<file path="config.mk">
export PLATFORM = ihp-sg13g2
export DESIGN_NAME = modinv_2539
export DESIGN_NICKNAME = d
export VERILOG_FILES = /design/src/rtl/modinv_2539.sv
export SDC_FILE = /design/constraint.sdc
export NUM_CORES = 1
export LEC_CHECK = 0
export BUFFER_PORTS_ARGS = -buffer_cell sg13g2_buf_2
export CORE_UTILIZATION = 60
export CTS_BUF_LIST = sg13g2_buf_2 sg13g2_buf_4 sg13g2_buf_8
export DETAILED_ROUTE_END_ITERATION = 10
export PLACE_DENSITY = 0.74
export SYNTH_ARGS = -nofsm -noshare
export SYNTH_HDL_FRONTEND = slang
export SYNTH_SLANG_ARGS = --single-unit
</file>
<file path="constraint.sdc">
create_clock -name clk -period 11.8 [get_ports clk]
set_clock_uncertainty 0.15 [all_clocks]
set_input_delay 2.36 -clock clk [delete_from_list [all_inputs] [get_ports clk]]
set_output_delay 2.36 -clock clk [all_outputs]
set_load 0.005 [all_outputs]
</file>
<file path="src/rtl/modinv_2539.sv">
// Modular inverse over GF(2539): a^(Q-2) mod Q by left-to-right
// square-and-multiply around a single Barrett-reduced multiplier.

module modinv_2539_modmul #(
  parameter int unsigned Q  = 2539,
  parameter int unsigned MU = 6607
) (
  input  logic [11:0] a_i,
  input  logic [11:0] b_i,
  output logic [11:0] r_o
);

  logic [23:0] p;
  logic [24:0] tm;
  logic [12:0] t;
  logic [23:0] tq;
  logic [13:0] r0;
  logic [13:0] r1;
  logic [13:0] r2;

  // quotient estimate undershoots by at most 2, so r0 < 3Q
  always_comb begin
    p  = 24'(a_i) * 24'(b_i);
    tm = 25'(p >> 12) * 25'(MU);
    t  = 13'(tm >> 12);
    tq = 24'(t) * 24'(Q);
    r0 = 14'(p - tq);
    r1 = (r0 >= 14'(Q)) ? r0 - 14'(Q) : r0;
    r2 = (r1 >= 14'(Q)) ? r1 - 14'(Q) : r1;
    r_o = 12'(r2);
  end

endmodule

module modinv_2539 #(
  parameter int unsigned Q   = 2539,
  parameter int unsigned MU  = 6607,
  parameter logic [11:0] EXP = 12'd2537
) (
  input  logic        clk,
  input  logic        rst_n,
  input  logic        in_valid,
  output logic        in_ready,
  input  logic [11:0] din_a,
  output logic        out_valid,
  input  logic        out_ready,
  output logic [11:0] dout_r,
  output logic        dout_err
);

  typedef enum logic [1:0] {
    IDLE,
    SQR,
    MUL,
    DONE
  } state_t;

  state_t      state_q, state_d;
  logic [11:0] a_q, a_d;
  logic [11:0] acc_q, acc_d;
  logic [3:0]  idx_q, idx_d;
  logic        zero_q, zero_d;
  logic [11:0] dout_r_q, dout_r_d;
  logic        dout_err_q, dout_err_d;

  logic [11:0] din_red;
  logic [11:0] mul_b;
  logic [11:0] prod;

  assign din_red = (din_a >= 12'(Q)) ? din_a - 12'(Q) : din_a;
  assign mul_b   = (state_q == MUL) ? a_q : acc_q;

  modinv_2539_modmul #(
    .Q  (Q),
    .MU (MU)
  ) u_mm (
    .a_i (acc_q),
    .b_i (mul_b),
    .r_o (prod)
  );

  always_comb begin
    state_d    = state_q;
    a_d        = a_q;
    acc_d      = acc_q;
    idx_d      = idx_q;
    zero_d     = zero_q;
    dout_r_d   = dout_r_q;
    dout_err_d = dout_err_q;
    unique case (state_q)
      IDLE: begin
        if (in_valid) begin
          a_d     = din_red;
          acc_d   = din_red;
          idx_d   = 4'd10;
          zero_d  = (din_red == 12'd0);
          state_d = SQR;
        end
      end
      SQR: begin
        acc_d = prod;
        if (EXP[idx_q]) begin
          state_d = MUL;
        end else if (idx_q == 4'd0) begin
          state_d    = DONE;
          dout_r_d   = prod;
          dout_err_d = zero_q;
        end else begin
          idx_d = idx_q - 4'd1;
        end
      end
      MUL: begin
        acc_d = prod;
        if (idx_q == 4'd0) begin
          state_d    = DONE;
          dout_r_d   = prod;
          dout_err_d = zero_q;
        end else begin
          idx_d   = idx_q - 4'd1;
          state_d = SQR;
        end
      end
      DONE: begin
        if (out_ready) state_d = IDLE;
      end
      default: state_d = IDLE;
    endcase
  end

  always_ff @(posedge clk or negedge rst_n) begin
    if (!rst_n) begin
      state_q    <= IDLE;
      a_q        <= 12'd0;
      acc_q      <= 12'd0;
      idx_q      <= 4'd10;
      zero_q     <= 1'b0;
      dout_r_q   <= 12'd0;
      dout_err_q <= 1'b0;
    end else begin
      state_q    <= state_d;
      a_q        <= a_d;
      acc_q      <= acc_d;
      idx_q      <= idx_d;
      zero_q     <= zero_d;
      dout_r_q   <= dout_r_d;
      dout_err_q <= dout_err_d;
    end
  end

  assign in_ready  = (state_q == IDLE);
  assign out_valid = (state_q == DONE);
  assign dout_r    = dout_r_q;
  assign dout_err  = dout_err_q;

endmodule

</file>
# Word-level counts from Yosys, hierarchy flattened
# Memories as Yosys holds them, arrays and structs flattened.
# Cells that the tools add are included.
dict set report word_totals {
  romBits 16
  output_inout_bits 15
  n_memories 1
  regBits 44
  word_cells 62
  inputBits 16
}
# memory depth word_bits rd rd_clocked_by_memory_dff wr line
set memory_table {}
lappend memory_table {{(no name shown)} 16 1 1 0 0 102} ;# if (EXP[idx_q]) begin
dict set report classes {
  multipliers 3
  magnitude_cmp 4
  reduce_logical 12
  n_mux 23
  addsub 5
  eq_ne 7
}
# operator count
set ops {}
lappend ops {{$mux 12} 6}
lappend ops {{$pmux 12 s2} 2}
lappend ops {{$ge 14x12->1 const B} 2}
lappend ops {{$mul 12x13->25 const B} 1}
lappend ops {{$mul 12x12->24} 1}
lappend ops {{$sub 12x12->12 const B} 2}
lappend ops {{$mul 13x12->14 const B} 1}
lappend ops {{$mux 14} 1}
lappend ops {{$sub 14x12->14 const B} 1}
lappend ops {{$sub 14x14->14} 1}
lappend ops {{$ge 12x12->1 const B} 1}
lappend ops {{$logic_not 12->1} 1}
lappend ops {{$mux 4} 3}
lappend ops {{$pmux 4 s3} 1}
lappend ops {{$mux 2} 5}
lappend ops {{$pmux 2 s4} 1}
lappend ops {{$reduce_and 2->1} 3}
lappend ops {{$reduce_and 3->1} 2}
lappend ops {{$lt 4x5->1 const B} 1}
lappend ops {{$eq 2x2->1 const B} 2}
lappend ops {{$logic_not 4->1} 1}
lappend ops {{$ne 2x2->1 const B} 2}
lappend ops {{$reduce_bool 2->1} 2}
lappend ops {{$sub 4x1->4 const B} 1}
lappend ops {{8 further kinds} 10}

# Logic depth before layout (Yosys ltp)
# Gate-level depths: netlist of the first run.
dict set report logic_depth {
  depth_word 13
  depth_mapped 85
  depth_no_buf 54
}

# Hierarchy
# Synthesis of the first run repeated with hierarchy kept, for this count alone.
dict set report hier_totals {
  hier_cells 3709
  hier_area_um2 40111.3
}
# mod cells_per_inst area_each_um2 seq_area_each_um2 instances
set by_module_without_submodules {}
lappend by_module_without_submodules {modinv_2539_modmul 3417 35346.9 0.0 1}
lappend by_module_without_submodules {modinv_2539 292 4764.4 2155.5 1}

# Least setup slack after synthesis of the first run
# OpenSTA, ideal clock, no wires.
dict set report synth_path {
  path_type {reg2reg}
  start {reg state_q[0]}
  end {reg acc_q[3]}
  required_time_ps 11526
  synth_period_minus_slack_ps 8948
  arrival_time_ps 8674
  stages_incl_launch_ff 78
  setup_ps 124
  setup_slack_ps 2852
  path_buffers 24
  cell_sequence {dfrbpq_1 > buf_4 > nand2b_1 > buf_4 > mux2_1 > buf_2 > a221oi_1 > mux2_1 > buf_1 > nand3_1 > a21o_1 > buf_1 > and3_1 > buf_2 > a221oi_1 > nor3_1 > or3_1 > buf_1 > (+42 left out) > o21ai_1 > buf_4 > a21oi_1 > nand2_1 > a21o_1 > a221oi_1 > buf_8 > nand2b_1 > xor2_1 > nand4_1 > a221oi_1 > buf_2 > or2_2 > buf_8 > nand3_1 > and3_2 > nor3_1 > o21ai_1}
}
dict set report synth_via {
  elab_chain_cells 11
  word_cells_on_any_way 19
  classes_between {3 x add/sub; 3 x mul; 2 x order compare; 3 x eq/ne; 4 x mux; 4 x reduce/logical}
}
# element line
set synth_lines {}
lappend synth_lines {{start: declaration} 58} ;# state_t state_q, state_d;
lappend synth_lines {{start signal: assignment} 140} ;# state_q <= state_d;
lappend synth_lines {{$eq 2x2->1} {71, 90}}
lappend synth_lines {{$mux 12} 71} ;# assign mul_b = (state_q == MUL) ? a_q : acc_q;
lappend synth_lines {{$mul 12x12->24} 23} ;# p = 24'(a_i) * 24'(b_i);
lappend synth_lines {{$mul 12x13->25} 24} ;# tm = 25'(p >> 12) * 25'(MU);
lappend synth_lines {{$mul 13x12->14} 26} ;# tq = 24'(t) * 24'(Q);
lappend synth_lines {{$sub 14x14->14} 27} ;# r0 = 14'(p - tq);
lappend synth_lines {{$sub 14x12->14 / $ge 14x12->1 (equally long branches)} 28} ;# r1 = (r0 >= 14'(Q)) ? r0 - 14'(Q) : r0;
lappend synth_lines {{$mux 14} 28}
lappend synth_lines {{$sub 12x12->12 / $ge 14x12->1 (equally long branches)} 29} ;# r2 = (r1 >= 14'(Q)) ? r1 - 14'(Q) : r1;
lappend synth_lines {{$mux 12} 29}
lappend synth_lines {{$pmux 12 s2} 90} ;# unique case (state_q)
lappend synth_lines {{end signal: assignment} 134} ;# acc_q <= 12'd0;
lappend synth_lines {{end signal: assignment} 142} ;# acc_q <= acc_d;
lappend synth_lines {{end: declaration} 60} ;# logic [11:0] acc_q, acc_d;
# Several ways; a longest one is shown, not always the timed one.
# A chain may end at the register's enable or synchronous reset.

# Worst setup path in the final report of the first run
dict set report layout_path {
  start {reg state_q[1]}
  end {reg acc_q[6]}
}
# Same word-level chain as after synthesis.

==> impl_metrics.env, run 1 <==
export IMPL_overflow=0
export IMPL_core_area_sq_um=69110
export IMPL_hold_buffers=0
export IMPL_worst_setup_path_start_kind="flop"
export IMPL_clock_sinks=44
export IMPL_cpMaxStageDelayCell="mux2_1"
export IMPL_fin_area_sq_um=40490
export IMPL_cap_violations=0
export IMPL_post_place_cells=3742
export IMPL_relSlewSlack_pct=79.54
export IMPL_nWellTaps=0
export IMPL_gr_usage_all_layers_pct=13.04
export IMPL_crit_type="flop to flop"
export IMPL_drive_gt1_share_pct=2.803
export IMPL_drc=0
export IMPL_setup_viol=0
export IMPL_ant_nets=0
export IMPL_cts_tree="built"
export IMPL_r2r_cells=65
export IMPL_syn_inst=3963
export IMPL_min_path_cells=2
export IMPL_post_route_util_pct=58.59
export IMPL_post_drt_wl_per_cell_microns=24.61
export IMPL_crit_buf_inv=13
export IMPL_tightestPinTransition_ns=0.5131
export IMPL_clockBufferDepth=2
export IMPL_routed_via_density=6.921
export IMPL_status="complete, no violations"
export IMPL_clock_root_buffer="buf_8"
export IMPL_cp_arrival_ns=11.01
export IMPL_diodes=0
export IMPL_fin_crit_ns=11.10
export IMPL_syn_avg_cell_area_sq_um=10.67
export IMPL_place_congestion=0.5809
export IMPL_synth_area_leaders="xnor2_1 (13%), o21ai_1 (8.6%), nand2_1 (8.5%)"
export IMPL_antenna_found_initial=0
export IMPL_start_util_pct=61.20
export IMPL_grt_pass1_vias=24150
export IMPL_hpwl_microns=78330
export IMPL_synth_warnings=1
export IMPL_finalSetupTns_ns=0
export IMPL_syn_nets=3979
export IMPL_port_buffers=30
export IMPL_crit_fanout=8
export IMPL_num_rows=69
export IMPL_first_pass_iters=7
export IMPL_path_clk_slew_ns=0.03
export IMPL_fill_cells=4207
export IMPL_layout_cells_non_filler=3853
export IMPL_finalCritPeriodShare_pct=94.10
export IMPL_placed_area_sq_um=39420
export IMPL_gr_max_usage_layer="Metal2"
export IMPL_die_w_microns=300.5
export IMPL_ys_seq_area_share_pct=5.097
export IMPL_crit_path_end_kind="flop"
export IMPL_netlist_area_sq_um=42290
export IMPL_die_area_sq_um=90290
export IMPL_vias=26670
export IMPL_syn_to_final_growth_pct=-4.265
export IMPL_fin_nets=3867
export IMPL_num_io_pins=31
export IMPL_grt_pass1_wl_microns=147200
export IMPL_required_ns=11.71
export IMPL_use_metal3_pct=21.15
export IMPL_metal2_usage_pct=31.58
export IMPL_fanout_violations=0
export IMPL_cp_depth=65
export IMPL_grt_use_metal4_pct=0.4154
export IMPL_fmax_mhz=90.06
export IMPL_slew_violations=0
export IMPL_cpLargestDelayFamily="compound AO/OA/AOI/OAI gates"
export IMPL_htreeDepth=3
export IMPL_yosysTopAreaCell="xnor2_1"
export IMPL_clk_latency_ns=0.17
export IMPL_synth_seq_cells=44
export IMPL_min_path_type="flop to flop"
export IMPL_drt_wl_total_microns=94820
export IMPL_drt_iter0_markers=2066
export IMPL_synth_cell_types=44
export IMPL_die_h_microns=300.5
export IMPL_path_common_cell="buf_1"
export IMPL_hold_viol=0
export IMPL_max_stage_delay_ns=0.27
export IMPL_cts_buffers=9
export IMPL_grt_max_degree=9
export IMPL_synth_top_cell_area_share_pct=13.28
==> layer usage <==
| layer | up-vias | wire [microns] | part of all wire (%) |
|---|---|---|---|
| Metal2 | 12170 | 44030 | 46 |
| Metal5 | - | 95 | 0.10 |
| Metal1 | 13130 | - | - |
| Metal4 | 22 | 8295 | 8.7 |
| Metal3 | 1346 | 42400 | 45 |
==> what timing repair did <==
action,CTS,global route
gates resized for setup,0,7
endpoints found under the setup margin,0,24
setup buffers,0,98
==> area by class of cell <==
cell class | count | area, sq um | share of cell area, %
Inverter | 114 | 633.2 | 1.564
Clock buffer | 9 | 212.3 | 0.5243
Sequential cell | 44 | 2156 | 5.324
Timing Repair Buffer | 406 | 3092 | 7.636
Clock inverter | 4 | 21.77 | 0.05378
Multi-Input combinational cell | 3276 | 34370 | 84.90
==> stage by stage <==
step	worst slack [ns]	hold slack, ns
after floorplan	2.852	0.1202
after global placement	0.2878	0.1203
after detailed placement	0.1075	0.1251
after CTS	0.03449	0.1329
after global routing	-0.07411	0.1562
final	0.6960	0.1338
==> cells in the mapped netlist (all sizes together) <==
master	n
nand2b	82
or4	12
inv	114
a221oi	94
nor4	31
or2	85
a21oi	276
mux4	1
nand2	495
and3	29
and2	129
dfrbpq	44
and4	18
xnor2	387
nor3	106
nand3	147
nor2b	53
nand4	57
mux2	156
nand3b	23
a21o	131
a22oi	87
buf	529
or3	29
nor2	327
xor2	119
o21ai	402
==> layout by cell type, fill, tap and decap left out, types with 50 or more instances in the layout <==
master    instances
buf_2            53
a21o_1          129
a221oi_1         94
nor2_1          325
xor2_1          119
nand2b_1         81
o21ai_1         402
nand4_1          57
and2_1          129
xnor2_1         387
buf_1           350
nor2b_1          50
or2_1            84
a22oi_1          87
inv_1           113
nand2_1         492
nand3_1         147
nor3_1          102
a21oi_1         266
mux2_1          152
==> cell families after synthesis <==
family,synth area share (%)
compound gates,24.07
xor+xnor,17.37
buf+inv,13.73
flops,5.097
mux,6.800
simple gates,32.93
==> state kept, by name (all words and copies together), names as in the netlist <==
| register | flops |
|---|---|
| state_q | 2 |
| a_q | 12 |
| zero_q | 1 |
| idx_q | 4 |
| acc_q | 12 |
| dout_err | 1 |
| dout_r | 12 |
==> path summary, 6_finish.rpt <==
kind                                             start                     end  slack (ns)
worst max-delay path            state_q[1]$_DFFE_PN0P_    acc_q[6]$_DFFE_PN0P_        0.70
worst min-delay path            dout_r[10]$_DFFE_PN0P_  dout_r[10]$_DFFE_PN0P_        0.13
worst max register to register  state_q[1]$_DFFE_PN0P_    acc_q[6]$_DFFE_PN0P_        0.70
worst min register to register  dout_r[10]$_DFFE_PN0P_  dout_r[10]$_DFFE_PN0P_        0.13
max in group asynchronous                        rst_n    acc_q[4]$_DFFE_PN0P_        8.49
min in group asynchronous                        rst_n      zero_q$_DFFE_PN0P_        2.27
==> worst register-to-register path, delay by kind of cell, from the launching register on <==
kind	cells	stage delay (ns)
flip-flops	1	0.23
buffers and inverters	13	2.12
XOR/XNOR	9	1.80
AO/OA/AOI/OAI	23	3.59
multiplexers	3	0.71
AND/OR/NAND/NOR	17	2.37
Power of run 1 is left out: the tool's default activity adds up to more than one toggle a clock period on the data nets, which glitch-free logic cannot reach.
==> run 2: changes to the inputs <==
Settings changed: GPL_TIMING_DRIVEN set to 0.
==> impl_metrics.env, run 2 (synthesis results as in run 1) <==
export IMPL_drt_iter0_markers=2891
export IMPL_crit_type="flop to flop"
export IMPL_route_metal4_wl_microns=15170
export IMPL_setup_ws_ns=0.6207
export IMPL_cts_tree="built"
export IMPL_clock_sinks=44
export IMPL_r2r_cells=88
export IMPL_num_io_pins=31
export IMPL_num_rows=69
export IMPL_dr_wl_metal3_microns=47490
export IMPL_wl_metal2_microns=53010
export IMPL_crit_fanout=8
export IMPL_core_area_sq_um=69110
export IMPL_clk_latency_ns=0.17
export IMPL_cpMaxStageDelayCell="or4_1"
export IMPL_place_congestion=0.6229
export IMPL_clock_root_buffer="buf_8"
export IMPL_min_to="dout_r[10]$_DFFE_PN0P_"
export IMPL_worst_setup_path_start_kind="flop"
export IMPL_syn_to_final_growth_pct=10.14
export IMPL_path_clk_slew_ns=0.03
export IMPL_tightestPinTransition_ns=0.4520
export IMPL_cp_arrival_ns=11.06
export IMPL_cap_violations=0
export IMPL_post_drt_wl_per_cell_microns=26.60
export IMPL_min_path_type="flop to flop"
export IMPL_required_ns=11.68
export IMPL_grt_max_degree=9
export IMPL_reg2reg_slack_ns=0.62
export IMPL_crit_path_end_kind="flop"
export IMPL_fin_nets=4397
export IMPL_start_util_pct=61.20
export IMPL_pre_cts_ws_ns=-2.666
export IMPL_gr_usage_all_layers_pct=16.08
export IMPL_first_pass_iters=5
export IMPL_vias=29380
export IMPL_fmax_mhz=89.45
export IMPL_final_cell_mix="buf_1 (531), nand2_1 (487), o21ai_1 (402)"
export IMPL_port_buffers=26
export IMPL_drc=0
export IMPL_reg2reg_to="dout_r[3]$_DFFE_PN0P_"
export IMPL_fin_crit_ns=11.18
export IMPL_max_stage_delay_ns=0.30
export IMPL_fill_cells=3982
export IMPL_layout_commonest_cell="buf_1"
export IMPL_setup_viol=0
export IMPL_hold_buffers=0
export IMPL_grt_pass1_vias=26540
export IMPL_timing_rr_start="state_q[1]$_DFFE_PN0P_"
export IMPL_antenna_found_initial=0
export IMPL_die_w_microns=300.5
export IMPL_hold_viol=0
export IMPL_routed_via_density=6.703
export IMPL_grt_pass1_wl_microns=174600
export IMPL_post_route_util_pct=67.40
export IMPL_min_from="dout_r[10]$_DFFE_PN0P_"
export IMPL_min_path_cells=2
export IMPL_clockBufferDepth=2
export IMPL_path_common_cell="buf_8"
export IMPL_htreeDepth=3
export IMPL_drive_gt1_share_pct=11.52
export IMPL_slew_violations=0
export IMPL_relSlewSlack_pct=81.97
export IMPL_cts_buffers=9
export IMPL_finalCritPeriodShare_pct=94.74
export IMPL_die_h_microns=300.5
export IMPL_diodes=0
export IMPL_ant_nets=0
export IMPL_die_area_sq_um=90290
export IMPL_hpwl_microns=96040
export IMPL_fanout_violations=0
export IMPL_overflow=0
export IMPL_finalSetupTns_ns=0
export IMPL_status="complete, no violations"
export IMPL_drt_wl_total_microns=116600
export IMPL_nWellTaps=0
==> run 2: area by class of cell <==
cell class | count | area (sq um) | share of cell area [%]
buffer | 523 | 5206 | 11.18
clock buffer | 9 | 212.3 | 0.4557
clock inverter | 4 | 21.77 | 0.04674
inverter | 114 | 638.7 | 1.371
multi-input combinational | 3276 | 34630 | 74.35
sequential | 44 | 2156 | 4.628
timing repair buffer | 413 | 3714 | 7.974
==> run 2: routing by layer <==
| layer | global-route usage (%) | up-vias | part of all wire, % |
|---|---|---|---|
| Metal1 | - | 14210 | - |
| Metal2 | 39.01 | 13230 | 45 |
| Metal3 | 24.20 | 1827 | 41 |
| Metal4 | 2.714 | 108 | 13 |
| Metal5 | 0.06504 | - | 0.79 |
==> run 2: what timing repair did <==
item / in CTS / in global routing
pin swaps: 49 / 130
endpoints found under the setup margin: 24 / 24
resized for setup: 72 / 146
setup buffers: 63 / 115
==> run 2: worst max-delay path: cells and delay by family (launching register included) <==
kind	cells	cell delay, ns
AO/OA/AOI/OAI	14	1.99
XOR/XNOR	11	1.48
buffers and inverters	38	4.02
flip-flops	1	0.18
multiplexers	1	0.13
AND/OR/NAND/NOR	24	3.07
==> run 2: worst max path at each step <==
stage / start / to / slack (ns) / cells past startpoint
6_report: state_q[1]$_DFFE_PN0P_ / dout_r[3]$_DFFE_PN0P_ / 0.62 / 88
5_1_grt: state_q[0]$_DFFE_PN0P_ / dout_r[3]$_DFFE_PN0P_ / -0.10 / 84
4_1_cts: state_q[1]$_DFFE_PN0P_ / dout_r[2]$_DFFE_PN0P_ / 0.009 / 90
3_5_place_dp: state_q[1]$_DFFE_PN0P_ / dout_r[2]$_DFFE_PN0P_ / -2.67 / 89
3_3_place_gp: state_q[0]$_DFFE_PN0P_ / acc_q[6]$_DFFE_PN0P_ / 0.51 / 71
2_1_floorplan: state_q[0]$_DFFE_PN0P_ / acc_q[3]$_DFFE_PN0P_ / 2.85 / 77
==> run 2: stage by stage <==
step | hold WS (ns) | area [sq um] | std cells
after detailed placement | 0.1263 | 44040 | 4198
after global placement | 0.1223 | 42530 | 3989
after floorplan | 0.1202 | 42290 | 3963
final | 0.1348 | 46580 | 4383
after global routing | 0.1551 | 46580 | 4383
after CTS | 0.1341 | 45150 | 4273
Power of run 2 is left out for the same reason.
==> run 3: changes to the inputs <==
Settings changed: BUFFER_PORTS_ARGS -buffer_cell sg13g2_buf_2 to not set, DONT_BUFFER_PORTS set to 1.
==> impl_metrics.env, run 3 (synthesis results as in run 1) <==
export IMPL_status="complete, no violations"
export IMPL_overflow=0
export IMPL_min_path_cells=2
export IMPL_min_from="dout_r[10]$_DFFE_PN0P_"
export IMPL_diodes=0
export IMPL_ant_nets=0
export IMPL_grt_max_degree=45
export IMPL_nWellTaps=0
export IMPL_path_clk_slew_ns=0.03
export IMPL_fanout_violations=0
export IMPL_cpMaxStageDelayCell="a221oi_1"
export IMPL_first_pass_iters=5
export IMPL_place_congestion=0.5528
export IMPL_drt_iter0_markers=2470
export IMPL_crit_fanout=8
export IMPL_num_rows=69
export IMPL_crit_type="flop to flop"
export IMPL_gr_usage_all_layers_pct=15.33
export IMPL_reg2reg_slack_ns=0.54
export IMPL_post_drt_wl_per_cell_microns=25.68
export IMPL_die_w_microns=300.5
export IMPL_fin_crit_ns=11.26
export IMPL_hpwl_microns=91120
export IMPL_grt_pass1_vias=26620
export IMPL_setup_viol=0
export IMPL_reg2reg_to="acc_q[9]$_DFFE_PN0P_"
export IMPL_core_area_sq_um=69110
export IMPL_min_path_type="flop to flop"
export IMPL_final_cell_mix="buf_1 (541), nand2_1 (486), o21ai_1 (402)"
export IMPL_die_area_sq_um=90290
export IMPL_layout_commonest_cell="buf_1"
export IMPL_cp_arrival_ns=11.15
export IMPL_htreeDepth=3
export IMPL_fmax_mhz=88.81
export IMPL_r2r_cells=92
export IMPL_post_place_cells=4164
export IMPL_finalCritPeriodShare_pct=95.43
export IMPL_relSlewSlack_pct=84.40
export IMPL_routed_via_density=6.668
export IMPL_cts_tree="built"
export IMPL_drc=0
export IMPL_start_util_pct=61.20
export IMPL_syn_to_final_growth_pct=8.958
export IMPL_tightestPinTransition_ns=0.3912
export IMPL_min_to="dout_r[10]$_DFFE_PN0P_"
export IMPL_cts_buffers=9
export IMPL_fin_nets=4363
export IMPL_drive_gt1_share_pct=10.37
export IMPL_worst_setup_path_start_kind="flop"
export IMPL_clockBufferDepth=2
export IMPL_max_stage_delay_ns=0.24
export IMPL_timing_rr_start="state_q[1]$_DFFE_PN0P_"
export IMPL_hold_viol=0
export IMPL_grt_pass1_wl_microns=168500
export IMPL_slew_violations=0
export IMPL_drt_wl_total_microns=111700
export IMPL_hold_buffers=0
export IMPL_clock_sinks=44
export IMPL_clk_latency_ns=0.17
export IMPL_cap_violations=0
export IMPL_path_common_cell="buf_1"
export IMPL_required_ns=11.69
export IMPL_crit_path_end_kind="flop"
export IMPL_antenna_found_initial=0
export IMPL_layout_cells_non_filler=4349
export IMPL_die_h_microns=300.5
export IMPL_num_io_pins=31
export IMPL_clock_root_buffer="buf_8"
export IMPL_port_buffers=0
export IMPL_vias=29000
[run 3: cell count changes in the layout (fill, tap and decap cells not counted), moves of 3 or more]
cell,delta
nor3_2,-3
nor3_1,+3
a21oi_2,-6
buf_2,-36
a21oi_1,+6
buf_1,+10
buf_8,-9
[run 3: worst max-delay path, delay by kind of cell, from the launching register on]
| kind | cells | cell delay, ns |
|---|---|---|
| flops | 1 | 0.19 |
| buf+inv | 38 | 3.84 |
| simple gates | 24 | 2.94 |
| xor+xnor | 9 | 1.23 |
| compound gates | 19 | 2.54 |
| mux | 2 | 0.26 |
[run 3: through the flow]
| step | cell area, sq um | hold WS (ns) | util, % | worst slack [ns] | TNS, ns |
|---|---|---|---|---|---|
| floorplan | 42290 | 0.1202 | - | 2.852 | 0 |
| global placement | 42290 | 0.1463 | 61.20 | 0.7898 | 0 |
| detailed placement | 43750 | 0.1482 | 63.31 | -1.586 | -33.93 |
| CTS | 44520 | 0.1569 | 64.42 | 0.02210 | 0 |
| global route | 46080 | 0.1749 | 66.68 | -0.1332 | -1.434 |
| finish | 46080 | 0.1506 | 66.68 | 0.5394 | 0 |
[run 3: per-layer routing]
layer	up-vias	track usage, %	wire [microns]
Metal3	1761	24.64	48110
Metal4	112	2.157	13390
Metal5	-	0.05739	954
Metal2	12990	35.66	49210
Metal1	14140	-	-
[run 3: worst max path at each step]
| stage | startpoint | slack (ns) | end |
|---|---|---|---|
| floorplan | state_q[0]$_DFFE_PN0P_ | 2.85 | acc_q[3]$_DFFE_PN0P_ |
| global placement | state_q[1]$_DFFE_PN0P_ | 0.79 | acc_q[6]$_DFFE_PN0P_ |
| detailed placement | state_q[1]$_DFFE_PN0P_ | -1.59 | acc_q[6]$_DFFE_PN0P_ |
| CTS | state_q[1]$_DFFE_PN0P_ | 0.02 | acc_q[9]$_DFFE_PN0P_ |
| global route | state_q[1]$_DFFE_PN0P_ | -0.13 | acc_q[6]$_DFFE_PN0P_ |
| finish | state_q[1]$_DFFE_PN0P_ | 0.54 | acc_q[9]$_DFFE_PN0P_ |
[run 3: area by class of cell]
class	instances	area [sq um]
clock buffers	9	212.3
clock inverters	4	21.77
inverters	114	636.9
fillers	4027	23030
multi-input cells	3276	34590
flip-flops and latches	44	2156
plain buffers	525	5242
repair buffers	377	3226
[run 3: what timing repair did]
| item | CTS | global route |
|---|---|---|
| setup endpoints to repair | 24 | 24 |
| setup buffers | 46 | 130 |
| cloned | 0 | 0 |
| resized for setup | 53 | 142 |
| endpoints found under the hold margin | 0 | 0 |
| pin swaps | 33 | 128 |
Power of run 3 is left out for the same reason.
